$ cat config.mk
export PLATFORM = ihp-sg13g2
export DESIGN_NAME = can_rx_bit_sampler_flat
export DESIGN_NICKNAME = d
export VERILOG_FILES = /design/src/rtl/can_pkg.sv /design/src/rtl/can_rx_bit_sampler_if.sv /design/src/rtl/can_bit_timing.sv /design/src/rtl/can_rx_bit_sampler.sv /design/src/flat_wrapper.sv
export SDC_FILE = /design/constraint.sdc
export NUM_CORES = 1
export LEC_CHECK = 0
export ABC_AREA = 1
export BUFFER_PORTS_ARGS = -buffer_cell sg13g2_buf_2
export CORE_UTILIZATION = 55
export DETAILED_ROUTE_END_ITERATION = 12
export PLACE_DENSITY = 0.86
export SYNTH_ARGS = -nofsm -noshare
export SYNTH_HDL_FRONTEND = slang
export SYNTH_HIERARCHICAL = 1
export SYNTH_SLANG_ARGS = --single-unit
$ cat constraint.sdc
create_clock -name CLOCK_SIGNAL_IN -period 2.4 [get_ports CLOCK_SIGNAL_IN]
set_clock_uncertainty 0.15 [all_clocks]
set_input_delay 0.12 -clock CLOCK_SIGNAL_IN [delete_from_list [all_inputs] [get_ports CLOCK_SIGNAL_IN]]
set_output_delay 0.12 -clock CLOCK_SIGNAL_IN [all_outputs]
set_load 0.02 [all_outputs]
$ cat src/rtl/can_pkg.sv
// Shared types and constants for the CAN receive bit sampler.
package can_pkg;

  typedef enum logic [1:0] {
    WAIT_IDLE = 2'd0,
    IDLE      = 2'd1,
    ACTIVE    = 2'd2
  } can_state_e;

  localparam int unsigned CAN_STUFF_LIMIT = 5;
  localparam int unsigned CAN_IDLE_BITS   = 11;

endpackage

$ cat src/rtl/can_rx_bit_sampler_if.sv
// Bus-side and decoder-side signals of the CAN receive bit sampler.
interface can_rx_bit_sampler_if;
  logic CAN_RX;
  logic destuff_en;
  logic rx_bit;
  logic rx_bit_valid;
  logic rx_sof;
  logic stuff_error;
  logic bus_idle;

  modport master (
    output CAN_RX,
    output destuff_en,
    input  rx_bit,
    input  rx_bit_valid,
    input  rx_sof,
    input  stuff_error,
    input  bus_idle
  );

  modport slave (
    input  CAN_RX,
    input  destuff_en,
    output rx_bit,
    output rx_bit_valid,
    output rx_sof,
    output stuff_error,
    output bus_idle
  );
endinterface

$ cat src/rtl/can_bit_timing.sv
// CAN bit timing: tq prescaler, quantum counter, hard sync and sample-point tick.
// SJW=1 resynchronization is built only when CAN_RX_RESYNC_EN is defined.
module can_bit_timing #(
  parameter int unsigned BRP   = 4,
  parameter int unsigned TSEG1 = 5,
  parameter int unsigned TSEG2 = 2
) (
  input  logic clk_i,
  input  logic rst_i,
  input  logic run_i,
  input  logic hard_sync_i,
  input  logic resync_edge_i,
  output logic sample_tick_o
);

  localparam int unsigned QMax = TSEG1 + TSEG2;
  localparam int unsigned PW   = (BRP > 1) ? $clog2(BRP) : 1;
  localparam int unsigned QW   = $clog2(QMax + 1);

  logic [PW-1:0] presc_q, presc_d;
  logic [QW-1:0] q_q, q_d;
  logic          tq_tick;
  logic          hold_now;
  logic          wrap_now;

  assign tq_tick       = run_i && (presc_q == PW'(BRP - 1));
  assign sample_tick_o = tq_tick && (q_q == QW'(TSEG1)) && !hold_now;

`ifdef CAN_RX_RESYNC_EN
  logic hold_q, hold_d;
  logic wrap_q, wrap_d;
  logic edge_early, edge_late;

  // Edges at q==0 are on time and need no correction.
  assign edge_early = resync_edge_i && (q_q != '0) && (q_q <= QW'(TSEG1));
  assign edge_late  = resync_edge_i && (q_q > QW'(TSEG1));
  assign hold_now   = hold_q | edge_early;
  assign wrap_now   = wrap_q | edge_late;

  always_comb begin
    hold_d = hold_q;
    wrap_d = wrap_q;
    if (edge_early) begin
      hold_d = 1'b1;
      wrap_d = 1'b0;
    end
    if (edge_late) begin
      wrap_d = 1'b1;
      hold_d = 1'b0;
    end
    if (hard_sync_i || tq_tick) begin
      hold_d = 1'b0;
      wrap_d = 1'b0;
    end
  end

  always_ff @(posedge clk_i or posedge rst_i) begin
    if (rst_i) begin
      hold_q <= 1'b0;
      wrap_q <= 1'b0;
    end else begin
      hold_q <= hold_d;
      wrap_q <= wrap_d;
    end
  end
`else
  logic unused_resync_edge;
  assign unused_resync_edge = resync_edge_i;
  assign hold_now           = 1'b0;
  assign wrap_now           = 1'b0;
`endif

  always_comb begin
    presc_d = presc_q;
    q_d     = q_q;
    if (hard_sync_i) begin
      presc_d = '0;
      q_d     = '0;
    end else if (tq_tick) begin
      presc_d = '0;
      // A pending hold stretches the current quantum by repeating it.
      if (wrap_now || (q_q == QW'(QMax))) begin
        q_d = '0;
      end else if (!hold_now) begin
        q_d = q_q + QW'(1);
      end
    end else if (run_i) begin
      presc_d = presc_q + PW'(1);
    end
  end

  always_ff @(posedge clk_i or posedge rst_i) begin
    if (rst_i) begin
      presc_q <= '0;
      q_q     <= '0;
    end else begin
      presc_q <= presc_d;
      q_q     <= q_d;
    end
  end

endmodule

$ cat src/rtl/can_rx_bit_sampler.sv
// CAN receive front end: synchronizer, bus-state FSM, destuffer and bit strobes.
// Define CAN_RX_RESYNC_EN to enable SJW=1 resynchronization in can_bit_timing.
module can_rx_bit_sampler
  import can_pkg::*;
#(
  parameter int unsigned BRP   = 4,
  parameter int unsigned TSEG1 = 5,
  parameter int unsigned TSEG2 = 2
) (
  input  logic                 CLOCK_SIGNAL_IN,
  input  logic                 RESET,
  can_rx_bit_sampler_if.slave  bus
);

  logic       sync1_q, s_q, s_dly_q;
  logic       fall;
  can_state_e state_q, state_d;
  logic       sample_tick, hard_sync, resync_edge, timing_run;
  logic       smp_vld_q, smp_vld_d;
  logic       smp_bit_q, smp_bit_d;
  logic       smp_den_q, smp_den_d;
  logic [2:0] run_cnt_q, run_cnt_d;
  logic       last_q, last_d;
  logic [3:0] rec_cnt_q, rec_cnt_d;
  logic [3:0] rec_next;
  logic       rx_bit_q, rx_bit_d;
  logic       rx_vld_q, rx_vld_d;
  logic       rx_sof_q, rx_sof_d;
  logic       stuff_err_q, stuff_err_d;
  logic       bus_idle_q, bus_idle_d;

  always_ff @(posedge CLOCK_SIGNAL_IN or posedge RESET) begin
    if (RESET) begin
      sync1_q <= 1'b1;
      s_q     <= 1'b1;
      s_dly_q <= 1'b1;
    end else begin
      sync1_q <= bus.CAN_RX;
      s_q     <= sync1_q;
      s_dly_q <= s_q;
    end
  end

  assign fall        = s_dly_q & ~s_q;
  assign hard_sync   = (state_q == IDLE) && fall;
  assign resync_edge = (state_q == ACTIVE) && fall;
  assign timing_run  = (state_q != IDLE);

  can_bit_timing #(
    .BRP   (BRP),
    .TSEG1 (TSEG1),
    .TSEG2 (TSEG2)
  ) u_timing (
    .clk_i         (CLOCK_SIGNAL_IN),
    .rst_i         (RESET),
    .run_i         (timing_run),
    .hard_sync_i   (hard_sync),
    .resync_edge_i (resync_edge),
    .sample_tick_o (sample_tick)
  );

  // Sample stage: capture the bus value and destuff qualifier at the sample point.
  always_comb begin
    smp_vld_d = sample_tick;
    smp_bit_d = sample_tick ? s_q : smp_bit_q;
    smp_den_d = sample_tick ? bus.destuff_en : smp_den_q;
  end

  assign rec_next = !smp_bit_q                     ? 4'd0 :
                    (rec_cnt_q == 4'(CAN_IDLE_BITS)) ? rec_cnt_q :
                    rec_cnt_q + 4'd1;

  always_comb begin
    state_d     = state_q;
    run_cnt_d   = run_cnt_q;
    last_d      = last_q;
    rec_cnt_d   = rec_cnt_q;
    rx_bit_d    = rx_bit_q;
    rx_vld_d    = 1'b0;
    rx_sof_d    = 1'b0;
    stuff_err_d = 1'b0;
    bus_idle_d  = bus_idle_q;

    unique case (state_q)
      WAIT_IDLE: begin
        if (smp_vld_q) begin
          rec_cnt_d = rec_next;
          if (!smp_den_q) begin
            run_cnt_d = 3'd1;
            last_d    = smp_bit_q;
          end
          if (rec_next == 4'(CAN_IDLE_BITS)) begin
            state_d    = IDLE;
            bus_idle_d = 1'b1;
          end
        end
      end
      IDLE: begin
        // Seeding last=recessive makes the dominant SOF start a fresh run of one.
        if (fall) begin
          state_d    = ACTIVE;
          rx_sof_d   = 1'b1;
          bus_idle_d = 1'b0;
          run_cnt_d  = 3'd1;
          last_d     = 1'b1;
          rec_cnt_d  = 4'd0;
        end
      end
      ACTIVE: begin
        if (smp_vld_q) begin
          rec_cnt_d = rec_next;
          if (!smp_den_q) begin
            run_cnt_d = 3'd1;
            last_d    = smp_bit_q;
            rx_vld_d  = 1'b1;
            rx_bit_d  = smp_bit_q;
          end else if (run_cnt_q == 3'(CAN_STUFF_LIMIT)) begin
            if (smp_bit_q != last_q) begin
              run_cnt_d = 3'd1;
              last_d    = smp_bit_q;
            end else begin
              stuff_err_d = 1'b1;
            end
          end else begin
            if (smp_bit_q == last_q) begin
              run_cnt_d = run_cnt_q + 3'd1;
            end else begin
              run_cnt_d = 3'd1;
              last_d    = smp_bit_q;
            end
            rx_vld_d = 1'b1;
            rx_bit_d = smp_bit_q;
          end

          if (stuff_err_d) begin
            state_d   = WAIT_IDLE;
            rec_cnt_d = 4'd0;
          end else if (rec_next == 4'(CAN_IDLE_BITS)) begin
            state_d    = IDLE;
            bus_idle_d = 1'b1;
          end
        end
      end
      default: state_d = WAIT_IDLE;
    endcase
  end

  always_ff @(posedge CLOCK_SIGNAL_IN or posedge RESET) begin
    if (RESET) begin
      state_q     <= WAIT_IDLE;
      smp_vld_q   <= 1'b0;
      smp_bit_q   <= 1'b1;
      smp_den_q   <= 1'b0;
      run_cnt_q   <= 3'd1;
      last_q      <= 1'b1;
      rec_cnt_q   <= 4'd0;
      rx_bit_q    <= 1'b1;
      rx_vld_q    <= 1'b0;
      rx_sof_q    <= 1'b0;
      stuff_err_q <= 1'b0;
      bus_idle_q  <= 1'b0;
    end else begin
      state_q     <= state_d;
      smp_vld_q   <= smp_vld_d;
      smp_bit_q   <= smp_bit_d;
      smp_den_q   <= smp_den_d;
      run_cnt_q   <= run_cnt_d;
      last_q      <= last_d;
      rec_cnt_q   <= rec_cnt_d;
      rx_bit_q    <= rx_bit_d;
      rx_vld_q    <= rx_vld_d;
      rx_sof_q    <= rx_sof_d;
      stuff_err_q <= stuff_err_d;
      bus_idle_q  <= bus_idle_d;
    end
  end

  assign bus.rx_bit       = rx_bit_q;
  assign bus.rx_bit_valid = rx_vld_q;
  assign bus.rx_sof       = rx_sof_q;
  assign bus.stuff_error  = stuff_err_q;
  assign bus.bus_idle     = bus_idle_q;

endmodule

$ cat src/flat_wrapper.sv
// flat-port wrapper written by rule: the top's interface ports become plain ports
module can_rx_bit_sampler_flat import can_pkg::*;
#(
  parameter int unsigned BRP   = 4,
  parameter int unsigned TSEG1 = 5,
  parameter int unsigned TSEG2 = 2
)
  (CLOCK_SIGNAL_IN, RESET, bus_CAN_RX, bus_destuff_en, bus_rx_bit, bus_rx_bit_valid, bus_rx_sof, bus_stuff_error, bus_bus_idle);
  can_rx_bit_sampler_if bus_i ();
  input  logic CLOCK_SIGNAL_IN;
  input  logic RESET;
  input wire logic [$bits(bus_i.CAN_RX)-1:0] bus_CAN_RX;
  input wire logic [$bits(bus_i.destuff_en)-1:0] bus_destuff_en;
  output wire logic [$bits(bus_i.rx_bit)-1:0] bus_rx_bit;
  output wire logic [$bits(bus_i.rx_bit_valid)-1:0] bus_rx_bit_valid;
  output wire logic [$bits(bus_i.rx_sof)-1:0] bus_rx_sof;
  output wire logic [$bits(bus_i.stuff_error)-1:0] bus_stuff_error;
  output wire logic [$bits(bus_i.bus_idle)-1:0] bus_bus_idle;
  assign bus_i.CAN_RX = bus_CAN_RX;
  assign bus_i.destuff_en = bus_destuff_en;
  assign bus_rx_bit = bus_i.rx_bit;
  assign bus_rx_bit_valid = bus_i.rx_bit_valid;
  assign bus_rx_sof = bus_i.rx_sof;
  assign bus_stuff_error = bus_i.stuff_error;
  assign bus_bus_idle = bus_i.bus_idle;
  can_rx_bit_sampler #(.BRP(BRP), .TSEG1(TSEG1), .TSEG2(TSEG2)) u_core (.CLOCK_SIGNAL_IN(CLOCK_SIGNAL_IN), .RESET(RESET), .bus(bus_i));
endmodule
Word level (Yosys, flattened, before mapping)
Index checks and enable logic that the tools add are counted.
{ "totals": {"word_cells": 113, "output_inout_bits": 5, "input_bits": 4, "ff_bits": 26} }
{ "classes": {"n_eq_ne": 19, "n_addsub": 4, "reduce_logical": 13, "bitwise_logic": 2, "n_mux": 58} }
{ "ops": {"columns": ["operator", "n"], "rows": [
  ["$mux W3", 11],
  ["$mux W1", 28],
  ["$mux W4", 6],
  ["$mux W2", 8],
  ["$pmux W4 S3", 1],
  ["$eq A3 B3 Y1 const B", 3],
  ["$pmux W3 S3", 1],
  ["$eq A4 B4 Y1 const B", 2],
  ["$ne A2 B1 Y1 const B", 4],
  ["$ne A4 B4 Y1 const B", 2],
  ["$reduce_and A7 Y1", 1],
  ["$add A3 B1 Y3 const B", 2],
  ["$ne A2 B2 Y1 const B", 3],
  ["$pmux W1 S3", 2],
  ["$pmux W2 S3", 1],
  ["$reduce_and A3 Y1", 2],
  ["$reduce_and A6 Y1", 1],
  ["$reduce_bool A3 Y1", 2],
  ["$reduce_and A5 Y1", 1],
  ["$add A4 B1 Y4 const B", 1],
  ["$eq A2 B2 Y1 const B", 2],
  ["$reduce_and A4 Y1", 1],
  ["$logic_and A1 B1 Y1", 3],
  ["$add A2 B1 Y2 const B", 1],
  ["7 further kinds", 7]
]} }

Longest topological paths before layout
Gate-level depths: netlist of the first run.
{ "depth": {"depth_word": 9, "depth_mapped": 9, "depth_no_buf": 9} }

By module
The synthesis of the first run kept the hierarchy.
{ "modules_own_cells": {"columns": ["module", "n_inst", "area_per_inst_um2", "seq_area_each_um2", "cells_per_inst"], "rows": [
  ["can_rx_bit_sampler", 1, 1926.9, 1028.8, 130],
  ["can_bit_timing", 1, 469.9, 244.9, 31]
]} }

Worst setup path before layout of the first run
No wires, ideal clock.
{ "synth_path": {"path_type": "register to register", "startpoint": "reg u_core.state_q[0]", "endpoint": "reg u_core.smp_den_q", "slack_ns": 1.306, "t_arrival_ns": 0.817, "t_required_ns": 2.123, "period_less_slack_ns": 1.094, "path_stages_with_launch": 10, "setup_ns": 0.127, "cell_sequence": "dfrbpq_1 > inv_8 > nor2_2 > inv_1 > nand2_2 > nor2_2 > nand2_1 > nor3_2 > nand2_1 > o21ai_1"} }
{ "synth_via": {"elab_chain_len": 3} }
{ "synth_rtl": {"columns": ["item", "line_no", "rtl"], "rows": [
  ["start: declaration", "can_rx_bit_sampler.sv:17", "can_state_e state_q, state_d;"],
  ["start signal: assignment", "can_rx_bit_sampler.sv:163", "state_q <= state_d;"],
  ["$ne A2 B1 Y1", "can_rx_bit_sampler.sv:47", "assign timing_run = (state_q != IDLE);"],
  ["net u_core.timing_run", "can_rx_bit_sampler.sv:18", "logic sample_tick, hard_sync, resync_edge, timing_run;"],
  ["$logic_and A1 B1 Y1", "can_bit_timing.sv:26", "assign tq_tick = run_i && (presc_q == PW'(BRP - 1));"],
  ["$logic_and A1 B1 Y1", "can_bit_timing.sv:27", "assign sample_tick_o = tq_tick && (q_q == QW'(TSEG1)) && !hold_now;"],
  ["net u_core.sample_tick", "can_rx_bit_sampler.sv:18", null],
  ["end signal: assignment", "can_rx_bit_sampler.sv:166", "smp_den_q <= smp_den_d;"],
  ["end: declaration", "can_rx_bit_sampler.sv:21", "logic smp_den_q, smp_den_d;"]
]} }
The timed path passes the listed nets, and every way through them passes these cells.
A chain may end at the register's enable or synchronous reset.

Worst setup path after layout of the first run
{ "layout_path": {"startpoint": "reg u_core.state_q[1]", "endpoint": "reg u_core.smp_bit_q"} }
{ "layout_via": {"elab_chain_len": 3} }
{ "layout_rtl": {"columns": ["item", "line_no", "rtl"], "rows": [
  ["$ne A2 B1 Y1", "can_rx_bit_sampler.sv:47", null],
  ["net u_core.timing_run", "can_rx_bit_sampler.sv:18", null],
  ["$logic_and A1 B1 Y1", "can_bit_timing.sv:26", null],
  ["$logic_and A1 B1 Y1", "can_bit_timing.sv:27", null],
  ["net u_core.sample_tick", "can_rx_bit_sampler.sv:18", null],
  ["end signal: assignment", "can_rx_bit_sampler.sv:165", "smp_bit_q <= smp_bit_d;"],
  ["end: declaration", "can_rx_bit_sampler.sv:20", "logic smp_bit_q, smp_bit_d;"]
]} }
The timed path passes the listed nets, and every way through them passes these cells.

==> impl_metrics.json, run 1 <==
{
  "drv_fanout": 0,
  "clock_path_buffers": 2,
  "worst-path-stages": 8,
  "fin_util_pct": 61.3,
  "antenna-diode-count": 0,
  "global_route.overflow_total": 0,
  "grt_pass1_vias": 1046,
  "dp_slack_ns": 1.19,
  "floorplan.die_area_um2": 10200,
  "maxSlewHeadroom_pct": 90.8,
  "worstPathCellList": "nor2_2 -> inv_1 -> nand2_2 -> nor2_2 -> nand2_1 -> nor3_2 -> nand2_1 -> o21ai_1",
  "final-instance-count-excl-fill": 180,
  "drt_first_iter_violations": 59,
  "worst-slew-pin-transition_ns": 0.230,
  "wl_metal4_um": 101,
  "clock_tree_from_tritoncts": "done",
  "worst-r2r-cell-count": 8,
  "clock_tree.htree_level_count": 2,
  "worst_setup_end_kind": "register",
  "floorplan.initialDensity_pct": 57.0,
  "dp.cells": 171,
  "post-cts-setup-buffers": 0,
  "gp_congestion": 0.472,
  "report.final.slew_viol_count": 0,
  "std_cell_rows": 17,
  "clock_power_share_pct": 18.2,
  "synthesis.area_um2": 2390,
  "die_h_um": 101,
  "worst_path_maximum_fanout": 6,
  "clock_tree.root_cell": "buf_2",
  "postSynthNetCount": 164,
  "vdd_drop_max_v": 0.00501,
  "floorplan.tapcells": 0,
  "sum_of_negative_setup_slack_ns": 0,
  "cts_repair_resize_count": 0,
  "buffer_ports.inserted": 8,
  "avgRoutedWirePerCell_um": 19.5,
  "min-delay-path-class": "in -> async",
  "most-common-layout-cells": "nand2_1 (42), dfrbpq_1 (26), inv_1 (25)",
  "hold-worst-slack_ns": 0.0495,
  "share_seq_of_total_power_pct": 79.2,
  "drt_pre_antenna_iters": 4,
  "area_overhead_of_the_layout_relative_to_synthesis_pct": 7.67,
  "required_ns": 2.33,
  "post_route_cells_drive_above_1_share_pct": 16.7,
  "drc_violations_left": 0,
  "detailed_place_hpwl_um": 2800,
  "yosys_warnings": 5,
  "groute.usage.overall_pct": 5.39,
  "synth_area_per_cell_um2": 14.9,
  "maxClockFrequency_ghz": 0.802,
  "cp-start-kind": "register",
  "final.period_utilization_pct": 52.0,
  "cp_slowest_cell": "dfrbpq_1",
  "rsz0062_at_grt": "no",
  "postRouteAntennaNets": 0,
  "wl_metal2_um": 2040,
  "power_switching_share_pct": 14.0,
  "die_w_um": 101,
  "top_cell_family_by_delay_on_the_critical_path": "simple AND/OR/NAND/NOR gates",
  "share_of_power_burned_in_combinational_logic_pct": 2.7,
  "register_area_um2": 1270,
  "design_area_um2": 2570,
  "postCtsHoldBufs": 2,
  "grt_first_pass_wirelength_um": 6130,
  "antenna_violations_before_repair": 0,
  "final_setup_vio_count": 0,
  "clock_sink_count": 26,
  "finalHoldViolCount": 0,
  "pin_count_of_the_biggest_net_entering_global_routing": 9,
  "path_class": "reg -> reg",
  "status": "complete, no violations",
  "drt-total-wl_um": 3510,
  "layout_min_cycle_time_ns": 1.25,
  "place_area_um2": 2480,
  "maxCapViolCount": 0,
  "clkSlewWorstSetupHoldPaths_ns": 0.08,
  "worst_ep_arrival_ns": 1.18,
  "fillerInstances": 228,
  "fin_ws_ns": 1.15,
  "finish.net_count": 184,
  "post_synth_inst_count": 160,
  "critical_path.max_stage_delay_ns": 0.25,
  "worst_skew_pair.late_latency_ns": 0.21,
  "worstPathBufferInverterCount": 1,
  "internal_power_mw": 0.630,
  "cts_made_buffers": 5,
  "cellPowerDensity_nw_per_um2": 285,
  "p_sw_mw": 0.103,
  "p_leak_nw": 111,
  "coreArea_um2": 4190,
  "vias_per_cell": 5.84,
  "dr_total_vias": 1052,
  "leading_cell_type_in_the_layout_fill_and_taps_excluded": "nand2_1",
  "io_pins": 9,
  "route.metal3.wl_um": 1360,
  "report.power.total_mw": 0.733,
  "multi_input_comb_area_um2": 947
}
[path summary, 6_finish.rpt]
| path | start | end | slack, ns |
|---|---|---|---|
| setup / recovery | u_core/state_q[1]$_DFFE_PP0P_ | u_core/smp_bit_q$_DFFE_PP1P_ | 1.15 |
| hold / removal | RESET | u_core/rec_cnt_q[1]$_DFFE_PP0P_ | 0.05 |
| setup reg to reg | u_core/state_q[1]$_DFFE_PP0P_ | u_core/smp_bit_q$_DFFE_PP1P_ | 1.15 |
| hold reg to reg | u_core/sync1_q$_DFF_PP1_ | u_core/s_q$_DFF_PP1_ | 0.06 |
| max in group asynchronous | RESET | u_core/smp_vld_q$_DFF_PP0_ | 1.65 |
| min in group CLOCK_SIGNAL_IN | u_core/sync1_q$_DFF_PP1_ | u_core/s_q$_DFF_PP1_ | 0.06 |
[metal layers]
metal	vias to the layer above	GRT usage (%)	share of wire (%)
Metal4	0	0	2.9
Metal3	23	6.98	39
Metal2	470	15.8	58
Metal5	-	0	0
Metal1	559	-	-
[registers in the layout (all words and copies together) (netlist names)]
name,flops
u_core/bus.bus_idle,1
u_core/bus.rx_bit,1
u_core/bus.rx_bit_valid,1
u_core/bus.rx_sof,1
u_core/bus.stuff_error,1
u_core/last_q,1
u_core/rec_cnt_q,4
u_core/run_cnt_q,3
u_core/s_dly_q,1
u_core/s_q,1
u_core/smp_bit_q,1
u_core/smp_den_q,1
u_core/smp_vld_q,1
u_core/state_q,2
u_core/sync1_q,1
u_core/u_timing/presc_q,2
u_core/u_timing/q_q,3
[power by group through the flow]
stage / sequential (mW) / combinational, mW / clock (mW)
floorplan: 0.591 / 0.0117 / 0
global placement: 0.592 / 0.0170 / 0
detailed placement: 0.592 / 0.0177 / 0
CTS: 0.580 / 0.0196 / 0.136
global route: 0.579 / 0.0219 / 0.153
finish: 0.580 / 0.0195 / 0.133
[area by class of cell]
type | count | share of cell area, %
flip-flops and latches | 26 | 49.5
clock buffers | 5 | 1.76
repair buffers | 13 | 4.94
multi-input cells | 107 | 36.8
clock inverters | 2 | 0.423
inverters | 27 | 6.56
Note: power is estimated with default switching activity, not from simulation.
==> inputs of run 2 (changes only) <==
- CORE_UTILIZATION: 55 -> 53
- PLACE_DENSITY: 0.86 -> 0.87
- clock period: 2.4 -> 1 ns (I/O delays scaled with it)
==> impl_metrics.json, run 2 (synthesis results as in run 1) <==
{
  "vias_per_cell": 5.47,
  "pin_count_of_the_biggest_net_entering_global_routing": 9,
  "cp_slowest_cell": "dfrbpq_2",
  "vdd_drop_max_v": 0.00425,
  "global_route.overflow_total": 0,
  "ff2ff_setup_slack_ns": -0.11,
  "drt_first_iter_violations": 72,
  "p_leak_nw": 102,
  "finish.net_count": 224,
  "multi_input_comb_area_um2": 1010,
  "fillerInstances": 186,
  "share_seq_of_total_power_pct": 77.7,
  "dr_total_vias": 1209,
  "clock_sink_count": 26,
  "critical_path.max_stage_delay_ns": 0.24,
  "clock_power_share_pct": 18.4,
  "io_pins": 9,
  "rsz0062_at_grt": "yes",
  "drc_violations_left": 0,
  "clock_path_buffers": 2,
  "failed_checks": "setup timing",
  "floorplan.initialDensity_pct": 55.7,
  "largest_reg_flops": 4,
  "report.power.total_mw": 1.79,
  "grt_first_pass_wirelength_um": 6840,
  "clock_tree_from_tritoncts": "done",
  "path_class": "reg -> reg",
  "detailed_place_hpwl_um": 3010,
  "cellPowerDensity_nw_per_um2": 593,
  "gp_congestion": 0.464,
  "drt_pre_antenna_iters": 4,
  "worst_skew_pair.late_latency_ns": 0.21,
  "maxSlewHeadroom_pct": 90.2,
  "antenna_violations_before_repair": 0,
  "antenna-diode-count": 0,
  "maxClockFrequency_ghz": 0.899,
  "coreArea_um2": 4290,
  "largest-register": "u_core/rec_cnt_q",
  "most-common-layout-cells": "buf_1 (36), nand2_1 (30), inv_1 (22)",
  "cts_made_buffers": 5,
  "worst-slew-pin-transition_ns": 0.246,
  "report.final.slew_viol_count": 0,
  "layout_min_cycle_time_ns": 1.11,
  "floorplan.die_area_um2": 10400,
  "worst-r2r-cell-count": 9,
  "clock_tree.htree_level_count": 2,
  "min_delay_worst_endpoint": "u_core/s_q$_DFF_PP1_",
  "final_setup_vio_count": 17,
  "worst_path_maximum_fanout": 5,
  "top_cell_family_by_delay_on_the_critical_path": "simple AND/OR/NAND/NOR gates",
  "worstReg2RegEnd": "u_core/smp_bit_q$_DFFE_PP1P_",
  "area_overhead_of_the_layout_relative_to_synthesis_pct": 26.6,
  "drv_fanout": 0,
  "postRouteAntennaNets": 0,
  "clock_tree.root_cell": "buf_2",
  "avgRoutedWirePerCell_um": 18.4,
  "maxCapViolCount": 0,
  "layout_top_registers": "u_core/rec_cnt_q x4, u_core/run_cnt_q x3, u_core/u_timing/q_q x3",
  "dp.cells": 200,
  "status": "finished, violations left",
  "share_of_power_burned_in_combinational_logic_pct": 3.9,
  "die_w_um": 102,
  "min-delay-path-class": "reg -> reg",
  "holdPathStages": 0,
  "final.period_utilization_pct": 111,
  "post_route_cells_drive_above_1_share_pct": 28.5,
  "die_h_um": 102,
  "register_area_um2": 1280,
  "drt-total-wl_um": 4070,
  "buffer_ports.inserted": 8,
  "fin_ws_ns": -0.112,
  "required_ns": 0.94,
  "worst_ep_arrival_ns": 1.05,
  "clkSlewWorstSetupHoldPaths_ns": 0.08,
  "worstPathCellList": "inv_8 -> nor2_2 -> inv_2 -> nand2_2 -> nor2_2 -> nand2_2 -> nor3_2 -> nand2_1 -> o21ai_1",
  "power_switching_share_pct": 14.0,
  "grt_pass1_vias": 1181,
  "internal_power_mw": 1.54,
  "worstPathBufferInverterCount": 2,
  "groute.usage.overall_pct": 5.97,
  "min-delay-start": "u_core/sync1_q$_DFF_PP1_",
  "worst_setup_end_kind": "register",
  "reg2reg_from": "u_core/state_q[0]$_DFFE_PP0P_",
  "leading_cell_type_in_the_layout_fill_and_taps_excluded": "buf_1",
  "place_area_um2": 2740,
  "design_area_um2": 3020,
  "dp_slack_ns": -0.0663,
  "cp-start-kind": "register",
  "finalHoldViolCount": 0,
  "std_cell_rows": 17,
  "p_sw_mw": 0.252,
  "final-instance-count-excl-fill": 221,
  "floorplan.tapcells": 0
}
run 2: cell count changes in the layout (fill, tap and decap cells not counted), moves of 5 or more:
cell,previous run,this run
buf_1,3,36
nand2_2,6,18
dfrbpq_2,0,5
nor2_2,4,9
nor2_1,10,5
nand2_1,42,30
dfrbpq_1,26,21
run 2: worst max path at each step:
stage,startpoint,end,slack (ns),cells past startpoint
2_1_floorplan,u_core/state_q[0]$_DFFE_PP0P_,u_core/smp_bit_q$_DFFE_PP1P_,-0.04,9
3_3_place_gp,u_core/state_q[0]$_DFFE_PP0P_,u_core/smp_bit_q$_DFFE_PP1P_,-0.01,9
3_5_place_dp,u_core/state_q[0]$_DFFE_PP0P_,u_core/smp_bit_q$_DFFE_PP1P_,-0.07,9
4_1_cts,u_core/state_q[0]$_DFFE_PP0P_,u_core/smp_bit_q$_DFFE_PP1P_,-0.07,9
5_1_grt,u_core/state_q[0]$_DFFE_PP0P_,u_core/smp_bit_q$_DFFE_PP1P_,-0.20,9
6_report,u_core/state_q[0]$_DFFE_PP0P_,u_core/smp_bit_q$_DFFE_PP1P_,-0.11,9
run 2: cell type report:
class | instances | share of cell area [%]
flip-flops and latches | 26 | 42.4
repair buffers | 53 | 16.1
inverters | 27 | 5.88
multi-input cells | 107 | 33.5
clock buffers | 6 | 1.74
clock inverters | 2 | 0.360
run 2: power groups by stage:
stage               registers, mW  clock network [mW]  logic (mW)
finish                       1.39               0.330      0.0702
global route                 1.39               0.386      0.0778
CTS                          1.39               0.342      0.0652
detailed placement           1.42                   0      0.0569
global placement             1.42                   0      0.0547
floorplan                    1.42                   0      0.0281
run 2: timing repair:
| action | 4_1_cts | 5_1_grt |
|---|---|---|
| gates cloned | 0 | 0 |
| hold buffers | 3 | 0 |
| endpoints found under the hold margin | 7 | 0 |
| setup buffers | 8 | 7 |
| gates resized for setup | 13 | 15 |
| pin swaps | 17 | 17 |
| setup endpoints to repair | 16 | 22 |
run 2: metrics by stage:
stage	hold WS, ns	setup TNS [ns]	utilization, %
3_5_place_dp	0.0107	-0.335	63.9
2_1_floorplan	-0.0492	-0.0885	-
6_report	0.0628	-0.864	70.5
5_1_grt	0.0728	-2.29	70.5
3_3_place_gp	0.00890	-0.0367	63.9
4_1_cts	0.0660	-0.508	68.9
run 2: per-layer routing:
| layer | wire length [um] | part of all wire (%) | global-route usage [%] | up-vias |
|---|---|---|---|---|
| Metal5 | 10 | 0.25 | 0 | - |
| Metal4 | 207 | 5.1 | 0.234 | 2 |
| Metal3 | 1460 | 36 | 7.23 | 34 |
| Metal2 | 2390 | 59 | 18.0 | 534 |
| Metal1 | - | - | - | 639 |
==> inputs of run 3 (changes only) <==
- BUFFER_PORTS_ARGS: -buffer_cell sg13g2_buf_2 -> default
- CORE_UTILIZATION: 53 -> 55
- CTS_CLUSTER_DIAMETER: default -> 30
- DONT_BUFFER_PORTS: default -> 1
- PLACE_DENSITY: 0.87 -> default
- PLACE_DENSITY_LB_ADDON: default -> 0.1
==> impl_metrics.json, run 3 (synthesis results as in run 1) <==
{
  "final-instance-count-excl-fill": 212,
  "coreArea_um2": 4190,
  "rsz0062_at_grt": "yes",
  "multi_input_comb_area_um2": 1020,
  "detailed_place_hpwl_um": 2950,
  "hold-worst-slack_ns": 0.0541,
  "floorplan.tapcells": 0,
  "avgRoutedWirePerCell_um": 17.5,
  "post_route_cells_drive_above_1_share_pct": 25.0,
  "holdPathStages": 0,
  "std_cell_rows": 17,
  "design_area_um2": 2900,
  "pin_count_of_the_biggest_net_entering_global_routing": 9,
  "layout_top_registers": "u_core/rec_cnt_q x4, u_core/run_cnt_q x3, u_core/u_timing/q_q x3",
  "largest-register": "u_core/rec_cnt_q",
  "critical_path.max_stage_delay_ns": 0.23,
  "fin_util_pct": 69.0,
  "drt_pre_antenna_iters": 4,
  "final_setup_vio_count": 12,
  "die_w_um": 101,
  "required_ns": 0.93,
  "worstPathCellList": "inv_8 -> nor2_2 -> inv_2 -> nand2_2 -> nor2_2 -> nand2_2 -> nor3_2 -> nand2_1 -> o21ai_1",
  "buffer_ports.inserted": 0,
  "finalHoldViolCount": 0,
  "maxCapViolCount": 0,
  "worst_path_maximum_fanout": 5,
  "dr_total_vias": 1115,
  "maxClockFrequency_ghz": 0.935,
  "dp_slack_ns": -0.0877,
  "die_h_um": 101,
  "worst_skew_pair.late_latency_ns": 0.21,
  "place_area_um2": 2680,
  "final.period_utilization_pct": 107,
  "largest_reg_flops": 4,
  "cp-start-kind": "register",
  "most-common-layout-cells": "buf_1 (36), nand2_1 (35), inv_1 (22)",
  "global_route.overflow_total": 0,
  "maxSlewHeadroom_pct": 92.0,
  "leading_cell_type_in_the_layout_fill_and_taps_excluded": "buf_1",
  "clock_sink_count": 26,
  "worst-path-stages": 9,
  "groute.usage.overall_pct": 5.51,
  "worst-r2r-cell-count": 9,
  "failed_checks": "setup timing",
  "dp.cells": 198,
  "min-delay-start": "u_core/sync1_q$_DFF_PP1_",
  "ff2ff_setup_slack_ns": -0.07,
  "drv_fanout": 0,
  "sum_of_negative_setup_slack_ns": -0.466,
  "io_pins": 9,
  "clock_tree.root_cell": "buf_2",
  "min_delay_worst_endpoint": "u_core/s_q$_DFF_PP1_",
  "vdd_drop_max_v": 0.00577,
  "grt_first_pass_wirelength_um": 6360,
  "clock_tree_from_tritoncts": "done",
  "floorplan.die_area_um2": 10200,
  "grt_pass1_vias": 1140,
  "worstPathBufferInverterCount": 2,
  "clkSlewWorstSetupHoldPaths_ns": 0.07,
  "worst_ep_arrival_ns": 1.00,
  "cp_slowest_cell": "dfrbpq_2",
  "p_leak_nw": 94.6,
  "clock_path_buffers": 2,
  "reg2reg_from": "u_core/state_q[0]$_DFFE_PP0P_",
  "report.power.total_mw": 1.78,
  "top_cell_family_by_delay_on_the_critical_path": "simple AND/OR/NAND/NOR gates",
  "antenna_violations_before_repair": 0,
  "drc_violations_left": 0,
  "floorplan.initialDensity_pct": 57.0,
  "postRouteAntennaNets": 0,
  "fin_ws_ns": -0.0695,
  "register_area_um2": 1280,
  "finish.net_count": 215,
  "min-delay-path-class": "reg -> reg",
  "worstReg2RegEnd": "u_core/smp_den_q$_DFFE_PP0P_",
  "layout_min_cycle_time_ns": 1.07,
  "worst-slew-pin-transition_ns": 0.200,
  "path_class": "reg -> reg",
  "worst_setup_end_kind": "register",
  "fillerInstances": 212,
  "clock_tree.htree_level_count": 2,
  "area_overhead_of_the_layout_relative_to_synthesis_pct": 21.2,
  "gp_congestion": 0.461,
  "drt-total-wl_um": 3720,
  "drt_first_iter_violations": 74,
  "report.final.slew_viol_count": 0,
  "vias_per_cell": 5.26,
  "status": "finished, violations left",
  "antenna-diode-count": 0,
  "cellPowerDensity_nw_per_um2": 614,
  "cts_made_buffers": 5
}
==> run 3: area by class of cell <==
class | instances | share of cell area [%]
sequential | 26 | 44.4
multi-input combinational | 107 | 35.1
timing repair buffer | 44 | 12.3
inverter | 27 | 6.02
clock buffer | 6 | 1.82
clock inverter | 2 | 0.376
==> run 3: how the worst max path moves through the flow <==
stage | end | start
after floorplan | u_core/smp_bit_q$_DFFE_PP1P_ | u_core/state_q[0]$_DFFE_PP0P_
after global placement | u_core/run_cnt_q[0]$_DFFE_PP1P_ | u_core/state_q[0]$_DFFE_PP0P_
after detailed placement | u_core/smp_den_q$_DFFE_PP0P_ | u_core/state_q[0]$_DFFE_PP0P_
after CTS | u_core/smp_den_q$_DFFE_PP0P_ | u_core/state_q[0]$_DFFE_PP0P_
after global routing | u_core/smp_den_q$_DFFE_PP0P_ | u_core/state_q[1]$_DFFE_PP0P_
final | u_core/smp_den_q$_DFFE_PP0P_ | u_core/state_q[0]$_DFFE_PP0P_
==> run 3: routing by layer <==
metal	vias up	track usage (%)	wire, um
Metal4	0	0.142	124
Metal1	621	-	-
Metal5	-	0	0
Metal3	26	7.78	1450
Metal2	468	15.2	2140
==> run 3: where the power goes <==
group | internal, mW | switching (mW) | total [mW]
Sequential | 1.39 | 0.00398 | 1.39
Combinational | 0.0254 | 0.0330 | 0.0584
Clock | 0.118 | 0.209 | 0.326
==> run 3: what timing repair did <==
action | CTS | global route
resized for setup | 16 | 9
cloned | 0 | 0
hold buffers | 3 | 0
endpoints found under the setup margin | 18 | 20
setup buffers | 4 | 2
pin swaps | 12 | 6
endpoints found under the hold margin | 9 | 0
==> run 3: worst register-to-register path, stage by stage (launching register included) <==
cell,delay (ns)
dfrbpq_2,0.23
inv_8,0.03
nor2_2,0.05
inv_2,0.04
nand2_2,0.06
nor2_2,0.07
nand2_2,0.06
nor3_2,0.14
nand2_1,0.09
o21ai_1,0.04
